<file path="src/rtl/ram_copy_engine.sv">
// ram_copy_engine: byte-at-a-time copy between two address ranges of a 16x8 RAM over its
// read/write ready handshake. Every wait state is supervised by a TIMEOUT-cycle watchdog.
// Define RAM_COPY_CHECKSUM_EN to add an XOR checksum of all bytes read during a copy.
module ram_copy_engine #(
    parameter int unsigned TIMEOUT = 15
) (
    input  logic       clock,
    input  logic       reset,
    input  logic       Start,
    input  logic [3:0] SrcAddr,
    input  logic [3:0] DstAddr,
    input  logic [4:0] Length,
    output logic       Busy,
    output logic       Done,
    output logic       Error,
`ifdef RAM_COPY_CHECKSUM_EN
    output logic [7:0] Checksum,
`endif
    output logic       Read,
    output logic [3:0] ReadAddr,
    input  logic [7:0] ReadData,
    input  logic       ReadReady,
    output logic       Write,
    output logic [3:0] WriteAddr,
    output logic [7:0] WriteData,
    input  logic       WriteReady
);

    typedef enum logic [2:0] {
        StIdle,
        StRdReq,
        StRdWait,
        StWrReq,
        StWrWait,
        StDone
    } state_t;

    // Abort fires at the end of the TIMEOUT-th wait cycle without ready.
    localparam logic [7:0] WaitLast = 8'(TIMEOUT - 1);

    state_t     state;
    logic [3:0] src;
    logic [3:0] dst;
    logic [4:0] count;
    logic [7:0] wait_cnt;
    logic [7:0] buffer;

    // The byte buffer drives the write data bus directly.
    assign WriteData = buffer;

    // Copy sequencer; all strobes and status outputs are registered here.
    always_ff @(posedge clock or posedge reset) begin
        if (reset) begin
            state     <= StIdle;
            src       <= 4'd0;
            dst       <= 4'd0;
            count     <= 5'd0;
            wait_cnt  <= 8'd0;
            buffer    <= 8'd0;
            Busy      <= 1'b0;
            Done      <= 1'b0;
            Error     <= 1'b0;
            Read      <= 1'b0;
            ReadAddr  <= 4'd0;
            Write     <= 1'b0;
            WriteAddr <= 4'd0;
`ifdef RAM_COPY_CHECKSUM_EN
            Checksum  <= 8'd0;
`endif
        end else begin
            // Strobes and Done are single-cycle unless re-asserted below.
            Read  <= 1'b0;
            Write <= 1'b0;
            Done  <= 1'b0;
            unique case (state)
                StIdle: begin
                    if (Start) begin
                        src   <= SrcAddr;
                        dst   <= DstAddr;
                        count <= (Length > 5'd16) ? 5'd16 : Length;
                        Error <= 1'b0;
                        Busy  <= 1'b1;
`ifdef RAM_COPY_CHECKSUM_EN
                        Checksum <= 8'd0;
`endif
                        if (Length == 5'd0) begin
                            Done  <= 1'b1;
                            state <= StDone;
                        end else begin
                            Read     <= 1'b1;
                            ReadAddr <= SrcAddr;
                            state    <= StRdReq;
                        end
                    end
                end
                StRdReq: begin
                    wait_cnt <= 8'd0;
                    state    <= StRdWait;
                end
                StRdWait: begin
                    if (ReadReady) begin
                        buffer    <= ReadData;
                        Write     <= 1'b1;
                        WriteAddr <= dst;
`ifdef RAM_COPY_CHECKSUM_EN
                        Checksum  <= Checksum ^ ReadData;
`endif
                        state     <= StWrReq;
                    end else if (wait_cnt == WaitLast) begin
                        Error <= 1'b1;
                        Done  <= 1'b1;
                        state <= StDone;
                    end else begin
                        wait_cnt <= wait_cnt + 8'd1;
                    end
                end
                StWrReq: begin
                    wait_cnt <= 8'd0;
                    state    <= StWrWait;
                end
                StWrWait: begin
                    if (WriteReady) begin
                        src   <= src + 4'd1;
                        dst   <= dst + 4'd1;
                        count <= count - 5'd1;
                        if (count == 5'd1) begin
                            Done  <= 1'b1;
                            state <= StDone;
                        end else begin
                            Read     <= 1'b1;
                            ReadAddr <= src + 4'd1;
                            state    <= StRdReq;
                        end
                    end else if (wait_cnt == WaitLast) begin
                        Error <= 1'b1;
                        Done  <= 1'b1;
                        state <= StDone;
                    end else begin
                        wait_cnt <= wait_cnt + 8'd1;
                    end
                end
                StDone: begin
                    Busy  <= 1'b0;
                    state <= StIdle;
                end
                default: state <= StIdle;
            endcase
        end
    end

endmodule

</file>
<file path="config.mk">
export PLATFORM = asap7
export DESIGN_NAME = ram_copy_engine
export DESIGN_NICKNAME = d
export VERILOG_FILES = /design/src/rtl/ram_copy_engine.sv
export SDC_FILE = /design/constraint.sdc
export NUM_CORES = 1
export LEC_CHECK = 0
export ABC_AREA = 1
export BUFFER_PORTS_ARGS = -buffer_cell BUFx4_ASAP7_75t_R
export CAP_MARGIN = 20
export CORE_MARGIN = 1.5
export CORE_UTILIZATION = 45
export CORNER = WC
export CTS_CLUSTER_SIZE = 20
export DETAILED_ROUTE_END_ITERATION = 8
export PLACE_DENSITY = 0.67
export SYNTH_ARGS = -nofsm -noshare
export SYNTH_HDL_FRONTEND = slang
export SYNTH_SLANG_ARGS = --single-unit
</file>
<file path="constraint.sdc">
# times in ps, capacitances in fF
create_clock -name clock -period 1150 [get_ports clock]
set_input_delay 230 -clock clock [delete_from_list [all_inputs] [get_ports clock]]
set_output_delay 230 -clock clock [all_outputs]
set_load 5 [all_outputs]
</file>
==> flow_summary.toml, run 1 <==
[sta]
finClkSkew_ps = 8.67
period_needed_ps = 554
hold_viol = 0
fmax_ghz = 1.81
finalMaxSlewViolations = 0
max-slew-margin-rel_pct = 40.0
hold-worst-slack_ps = 83.6
finalSetupViolations = 0
fin_crit_sh_pct = 48.1
fin_setup_tns_ps = 0
worst_pin_slew_ps = 192
rsz0062_at_grt = "false"

[placed_design]
placed_area_sq_um = 48.2
place_hpwl_um = 573
place_congestion = 0.520
port_buffers = 46

[floorplan]
die_x_um = 12.5
start_util_pct = 46.9
die_area_sq_um = 157
rows = 34
boundaryPins = 47
coreArea_sq_um = 87.2
die_h_um = 12.5

[critical_path]
cp_slowest_cell = "DFFASRHQNx1"
max_stage_delay_ps = 141
cp-start-kind = "flip-flop"
crit_type = "reg2reg"
path_cells = "INVx4 > AND3x4 > NAND2x2 > NAND2x2 > INVx3 > NOR2x1 > NAND2x1 > OAI21x1"
crit_top_cell = "NAND2x2"
cp-end-kind = "flip-flop"
worstPathMaxFanout = 20
cp.required_ps = 1204
worstPathArrival_ps = 607

[power_and_ir_drop]
leakagePower_nw = 466
netSwitchingFraction_pct = 45.8
p_total_mw = 0.194
ir_drop_mv = 1.11
p_per_area_mw_per_mm2 = 3980
p_switching_mw = 0.0890
combPwrFrac_pct = 56.9
p_int_mw = 0.105
p_clk_share_pct = 9.4
p_seq_share_pct = 33.7

[cells_and_area]
multiInputGateArea_sq_um = 19.9
final_cell_area_sq_um = 48.9
regArea_sq_um = 17.1
n_antenna_cell = 0
final_nets = 414
drive_above_1_share_pct = 22.4
fillerInstances = 504
areaGrowthSynthToFinish_pct = 19.5

[logic_synthesis]
synth_area_per_cell_sq_um = 0.135
synth_seq_cells = 45
ys_warn_count = 1
synth_flop_cell = "DFFASRHQNx1"
async_flop_share_pct = 100
seq_area_frac_synth_pct = 41.7
syn_area_sq_um = 40.9
synth_cell_types = 34
synth_cells = 302

[flow_run]
maxCapViolCount = 0

[clock_network]
insertion_delay_ps = 83
clkSinkCount = 45
cts_htree_levels = 2
cts_buffer_depth = 2
root_buffer = "BUFx2"
cts_tree = "done"
postCtsSetupBuffers = 0
cts_buffers = 5
ctsHoldBuffers = 0
ctsResizeCount = 0
cts.clk_slew.worst_paths_ps = 64

[run_status]
status = "complete, no violations"

[grt]
grt_pass1_vias = 2641
grt_max_degree = 25
groute.usage.overall_pct = 6.19
grt_pass1_wl_um = 1260
grt-ovfl-total = 0

[routing]
route.detailed.drc = 0
drt_first_iter_violations = 91
drtPass1Iterations = 2
routedWlPerCell_um = 1.63
via_count = 2752
viasPerCell = 6.02
ant_nets = 0
routed_wirelength_um = 743

[worst_hold_path]
hp-class = "reg2reg"
power groups by stage:
stage | Combinational (mW) | Sequential [mW] | Clock (mW)
6_report | 0.111 | 0.0656 | 0.0182
5_1_grt | 0.117 | 0.0669 | 0.0197
4_1_cts | 0.111 | 0.0657 | 0.0187
3_5_place_dp | 0.111 | 0.0668 | 0
3_3_place_gp | 0.110 | 0.0668 | 0
2_1_floorplan | 0.0958 | 0.0636 | 0
layer usage:
metal	wire (um)	GRT usage, %	vias to the layer above
M7	0	0	-
M5	39	2.13	0
M2	295	14.6	1526
M1	-	-	1089
M4	51	1.92	34
M6	0	0	0
M3	357	11.7	103
worst paths after layout:
check / end / depth (start not counted) / slack [ps] / start
hold / removal: Error / 1 / 84 / Error
setup / recovery: ReadAddr[3] / 8 / 596 / state[2]
hold reg to reg: Error / 1 / 84 / Error
min in group asynchronous: WriteData[4] / 2 / 186 / reset
setup reg to reg: ReadAddr[3] / 8 / 596 / state[2]
max in group asynchronous: ReadAddr[2] / 3 / 796 / reset
synthesized netlist by cell type (2+ instances only):
master	number	share of area, %
AND2x2	5	1.1
AND3x1	14	3.0
AO21x1	31	6.6
AOI21x1	10	2.9
AOI22x1	2	0.71
BUFx2	6	1.1
BUFx6f	4	1.4
DFFASRHQNx1	45	42
INVx1	45	4.8
INVx2	6	0.86
NAND2x1	34	7.3
NAND2x2	3	1.1
NAND3x1	2	0.78
NOR2x1	25	5.3
NOR2x2	2	0.71
NOR3x1	4	1.6
OA21x2	3	0.75
OAI21x1	35	10
OAI22x1	2	0.71
OR3x1	5	1.1
XOR2x2	6	2.4
sequential cells by signal, summed over array words and instances (netlist names):
signal     flops
Busy           1
Done           1
Error          1
Read           1
ReadAddr       4
Write          1
WriteAddr      4
WriteData      8
count          5
dst            4
src            4
state          3
wait_cnt       8
layout by cell type, fill, tap and decap left out, drive strengths merged, types with 2 or more instances in the layout:
| cell type | count |
|---|---|
| BUF | 54 |
| INV | 54 |
| DFFASRHQN | 45 |
| TIEHI | 45 |
| NAND2 | 37 |
| OAI21 | 35 |
| AO21 | 31 |
| NOR2 | 27 |
| AND3 | 16 |
| AOI21 | 10 |
| XOR2 | 6 |
| AND2 | 6 |
| OR3 | 5 |
| NOR3 | 4 |
| OA21 | 3 |
| NAND3 | 2 |
| AOI22 | 2 |
| OAI22 | 2 |
layout make-up:
cell class | count | area share (%)
well taps | 68 | 4.06
multi-input cells | 191 | 40.8
flip-flops and latches | 45 | 34.9
clock buffers | 7 | 1.25
repair buffers | 47 | 9.75
tie cells | 45 | 4.03
clock inverters | 1 | 0.149
inverters | 53 | 5.10
per-stage QoR:
| step | utilization [%] | instances | setup slack (ps) |
|---|---|---|---|
| after CTS | 56.0 | 457 | 601 |
| after global routing | 56.0 | 457 | 577 |
| after detailed placement | 55.2 | 449 | 576 |
| after global placement | 55.2 | 449 | 585 |
| final | 56.0 | 457 | 596 |
| after floorplan | - | 346 | 655 |
cells by family after synthesis:
family | synth area share, %
other | 0.107
xor gates and xnor gates | 2.74
and+or+nand+nor | 23.2
DFF | 41.7
AOI/OAI and AO/OA | 22.7
buffers and inverters | 9.48
worst max-delay path: cells and delay by family (launching register included):
kind	cells	cell delay, ps
buf+inv	2	81
flops	1	141
simple gates	5	264
compound gates	1	25
Note: power is estimated with default switching activity, not from simulation.
==> inputs of run 2 (changes only) <==
==> constraint.sdc (replaced) <==
# times in ps, capacitances in fF
create_clock -name clock -period 510 [get_ports clock]
set_input_delay 102 -clock clock [delete_from_list [all_inputs] [get_ports clock]]
set_output_delay 102 -clock clock [all_outputs]
set_load 5 [all_outputs]
==> run 2 against run 1 <==
Sequential cell count stayed put. Total power grew 120%. Sequential share of layout area fell by 0.28 points. Combinational power is 130% higher. Maximum frequency rose by 21%. Sequential power up 120%. Highest routed layer unchanged.
==> flow_summary.toml, run 2 (synthesized netlist as in run 1, its figures left out) <==
[run_status]
status = "complete, no violations"

[routing]
routedWlPerCell_um = 1.59
wl_m3_um = 352
route.detailed.drc = 0
dr_wl_m4_um = 60
drtPass1Iterations = 2
via_count = 2773
viasPerCell = 6.00
wl_m2_um = 285
routed_wirelength_um = 735
ant_nets = 0
drt_first_iter_violations = 42

[sta]
fin_crit_sh_pct = 89.9
max-slew-margin-rel_pct = 41.0
rsz0062_at_grt = "false"
hold_viol = 0
period_needed_ps = 458
finalSetupViolations = 0
fin_setup_tns_ps = 0
finalMaxSlewViolations = 0
worst_pin_slew_ps = 189
fmax_ghz = 2.18
finClkSkew_ps = 8.30

[critical_path]
cp_slowest_cell = "DFFASRHQNx1"
path_cells = "INVx4 > AND3x4 > BUFx2 > NOR2x1 > AO21x1 > OAI22x1"
cp-end-kind = "flip-flop"
cp.required_ps = 568
max_stage_delay_ps = 140
crit_type = "reg2reg"
worstPathMaxFanout = 15
worstPathArrival_ps = 516
cp-start-kind = "flip-flop"

[power_and_ir_drop]
ir_drop_mv = 2.58
combPwrFrac_pct = 57.8
netSwitchingFraction_pct = 45.9
p_seq_share_pct = 33.7
p_total_mw = 0.437
p_int_mw = 0.236
p_switching_mw = 0.201
p_clk_share_pct = 8.5
leakagePower_nw = 476
p_per_area_mw_per_mm2 = 8870

[cells_and_area]
drive_above_1_share_pct = 23.4
final_nets = 419
final_cell_mix = "46 x BUFx4, 45 x DFFASRHQNx1, 45 x TIEHIx1"
layout_commonest_cell = "BUFx4"
fin_util_pct = 56.5
n_antenna_cell = 0
areaGrowthSynthToFinish_pct = 20.5

[placed_design]
port_buffers = 46
place_congestion = 0.541
place_hpwl_um = 580

[clock_network]
clkSinkCount = 45
cts_htree_levels = 2
cts_tree = "done"
postCtsSetupBuffers = 0
cts_buffer_depth = 2
root_buffer = "BUFx2"
ctsHoldBuffers = 0
ctsResizeCount = 0
cts.clk_slew.worst_paths_ps = 62
insertion_delay_ps = 82
cts_buffers = 5

[grt]
grt_pass1_vias = 2620
grt-ovfl-total = 0
groute.usage.overall_pct = 6.02
grt_pass1_wl_um = 1230
grt_max_degree = 26

[floorplan]
rows = 34
coreArea_sq_um = 87.2
die_x_um = 12.5
start_util_pct = 46.9
die_h_um = 12.5
boundaryPins = 47
die_area_sq_um = 157

[flow_run]
maxCapViolCount = 0

[worst_hold_path]
hp-class = "in2reg"
## run 2: cell types whose count changed in the layout (fill, tap and decap cells not counted), sizes merged
cell / delta
BUF: +5
## run 2: layout make-up
| class | count | area (sq um) |
|---|---|---|
| fill | 493 | 38.0 |
| sequential | 45 | 17.1 |
| tap | 68 | 1.98 |
| clock buffer | 7 | 0.510 |
| multi-input combinational | 191 | 19.9 |
| inverter | 53 | 2.49 |
| clock inverter | 1 | 0.0875 |
| timing repair buffer | 52 | 5.25 |
| tie | 45 | 1.97 |
## run 2: per-stage QoR
step           worst slack [ps]  hold slack, ps  instance area [sq um]  instances
4_1_cts                    50.5            48.3                   49.3        462
3_3_place_gp               65.5            85.3                   48.7        454
3_5_place_dp               58.0            89.7                   48.7        454
5_1_grt                    36.4            43.5                   49.3        462
2_1_floorplan              89.2            81.5                   42.8        346
6_report                   51.6            52.4                   49.3        462
## run 2: power groups by stage
| stage | combinational (mW) | sequential, mW | clock (mW) |
|---|---|---|---|
| 6_report | 0.253 | 0.147 | 0.0371 |
| 2_1_floorplan | 0.216 | 0.143 | 0 |
| 3_3_place_gp | 0.253 | 0.150 | 0 |
| 4_1_cts | 0.255 | 0.147 | 0.0385 |
| 3_5_place_dp | 0.254 | 0.150 | 0 |
| 5_1_grt | 0.267 | 0.150 | 0.0408 |
## run 2: final timing paths
kind	from	end	slack (ps)	depth (start not counted)
worst max-delay path	state[2]	count[4]	52	6
worst min-delay path	DstAddr[3]	dst[3]	52	3
worst max register to register	state[2]	count[4]	52	6
worst min register to register	Error	Error	88	1
max in group asynchronous	reset	src[3]	306	3
min in group asynchronous	reset	WriteData[4]	59	2
## run 2: critical path, delay by kind of cell (launching register included)
kind / cells / cell delay, ps
AND/OR/NAND/NOR: 2 / 116
buffers and inverters: 2 / 107
flip-flops: 1 / 140
AO/OA/AOI/OAI: 2 / 68
## run 2: routing by layer
| metal | global-route usage [%] | part of all wire [%] |
|---|---|---|
| M3 | 11.6 | 48 |
| M2 | 13.9 | 39 |
| M4 | 2.07 | 8.2 |
| M7 | 0 | 0 |
| M5 | 1.89 | 4.9 |
| M6 | 0 | 0 |
==> inputs of run 3 (changes only) <==
--- a/config.mk
+++ b/config.mk
@@ -9,11 +9,10 @@
 export BUFFER_PORTS_ARGS = -buffer_cell BUFx4_ASAP7_75t_R
 export CAP_MARGIN = 20
 export CORE_MARGIN = 1.5
-export CORE_UTILIZATION = 45
+export CORE_UTILIZATION = 41
 export CORNER = WC
 export CTS_CLUSTER_SIZE = 20
 export DETAILED_ROUTE_END_ITERATION = 8
-export PLACE_DENSITY = 0.67
 export SYNTH_ARGS = -nofsm -noshare
 export SYNTH_HDL_FRONTEND = slang
 export SYNTH_SLANG_ARGS = --single-unit
==> run 3 against run 2 <==
Sequential share of layout area shrank 0.19 points. Routed wire length grew 3.1%. Core utilization shrank 5.2 points. Combinational power is essentially flat. Total power grew 2.3%. Clock-buffer cell count is the same. Non-clock buffer count is the same. Global-route usage shrank 0.37 points. Worst setup slack lost 10 ps. Clock skew grew 0.66 ps. Critical endpoint is now ReadAddr[3].
==> flow_summary.toml, run 3 (synthesized netlist as in run 1, its figures left out) <==
[routing]
dr_wl_m4_um = 39
viasPerCell = 5.92
via_count = 2761
routedWlPerCell_um = 1.63
wl_m3_um = 376
drtPass1Iterations = 5
route.detailed.drc = 0
ant_nets = 0
drt_first_iter_violations = 69
wl_m2_um = 306
routed_wirelength_um = 758

[grt]
grt_max_degree = 32
grt_pass1_vias = 2624
grt-ovfl-total = 0
groute.usage.overall_pct = 5.65
grt_pass1_wl_um = 1230

[critical_path]
max_stage_delay_ps = 136
critical_path_buf_inv_count = 1
path_cells = "AND3x1 > NAND2x1 > NAND2x2 > INVx3 > NOR2x1 > NAND2x1 > OAI21x1"
crit_type = "reg2reg"
cp.required_ps = 566
cp-end-kind = "flip-flop"
worstSetupStartpoint = "state[2]"
cp_slowest_cell = "DFFASRHQNx1"
crit_top_cell = "NAND2x1"
worstPathMaxFanout = 10
crit_family = "simple AND/OR/NAND/NOR gates"
worstPathArrival_ps = 524
reg2reg_slack_ps = 42
cp-start-kind = "flip-flop"
crit_cells = 7
r2r_start = "state[2]"
rr_worst_depth = 7

[worst_hold_path]
hp-class = "in2async"

[placed_design]
pre_cts_slack_ps = 53.2
port_buffers = 46
place_hpwl_um = 598
placed_area_sq_um = 48.7
dp_cells = 458
place_congestion = 0.547

[cells_and_area]
fin_util_pct = 51.3
drive_above_1_share_pct = 23.4
layout_commonest_cell = "BUFx4"
final_cell_area_sq_um = 49.6
fin_cells = 466
areaGrowthSynthToFinish_pct = 21.1
fillerInstances = 558
final_cell_mix = "46 x BUFx4, 45 x DFFASRHQNx1, 45 x TIEHIx1"
final_nets = 419
n_antenna_cell = 0

[clock_network]
cts_buffer_depth = 2
ctsResizeCount = 0
cts_htree_levels = 2
ctsHoldBuffers = 0
insertion_delay_ps = 84
root_buffer = "BUFx2"
cts.clk_slew.worst_paths_ps = 67
postCtsSetupBuffers = 0
cts_tree = "done"
cts_buffers = 5
clkSinkCount = 45

[power_and_ir_drop]
ir_drop_mv = 3.36
p_per_area_mw_per_mm2 = 9030
leakagePower_nw = 479
p_total_mw = 0.447

[sta]
finalMaxSlewViolations = 0
hold_viol = 0
rsz0062_at_grt = "false"
period_needed_ps = 468
layout_setup_ws_ps = 41.6
fin_crit_sh_pct = 91.8
max-slew-margin-rel_pct = 42.9
hold-worst-slack_ps = 38.6
finalSetupViolations = 0
fmax_ghz = 2.13
finClkSkew_ps = 8.96
worst_pin_slew_ps = 183
fin_setup_tns_ps = 0

[floorplan]
rows = 36
coreArea_sq_um = 96.6
start_util_pct = 42.4
die_h_um = 13.0
boundaryPins = 47
die_area_sq_um = 169
die_x_um = 13.0

[flow_run]
maxCapViolCount = 0

[run_status]
status = "complete, no violations"
-- run 3: cell type report --
class,count,area [sq um],share of cell area (%)
Multi-Input combinational cell,191,19.9,40.2
Sequential cell,45,17.1,34.4
Timing Repair Buffer,52,5.16,10.4
Inverter,53,2.49,5.03
Tap cell,72,2.10,4.24
Tie cell,45,1.97,3.97
Clock buffer,7,0.744,1.50
Clock inverter,1,0.102,0.206
-- run 3: final timing paths --
path / end
max in group asynchronous: Read
max: ReadAddr[3]
max reg2reg: ReadAddr[3]
min: WriteAddr[3]
min in group clock: count[3]
min reg2reg: Error
-- run 3: layer usage --
layer / track usage, % / share of wire [%] / vias up
M7: 0 / 0 / -
M3: 11.5 / 50 / 98
M4: 1.74 / 5.1 / 38
M6: 0 / 0 / 0
M2: 12.4 / 40 / 1526
M5: 1.89 / 4.6 / 0
M1: - / - / 1099
-- run 3: power by group --
part	switching, mW	internal, mW
sequential	0.0255	0.120
clock	0.0277	0.0207
combinational	0.149	0.103
total	0.203	0.244
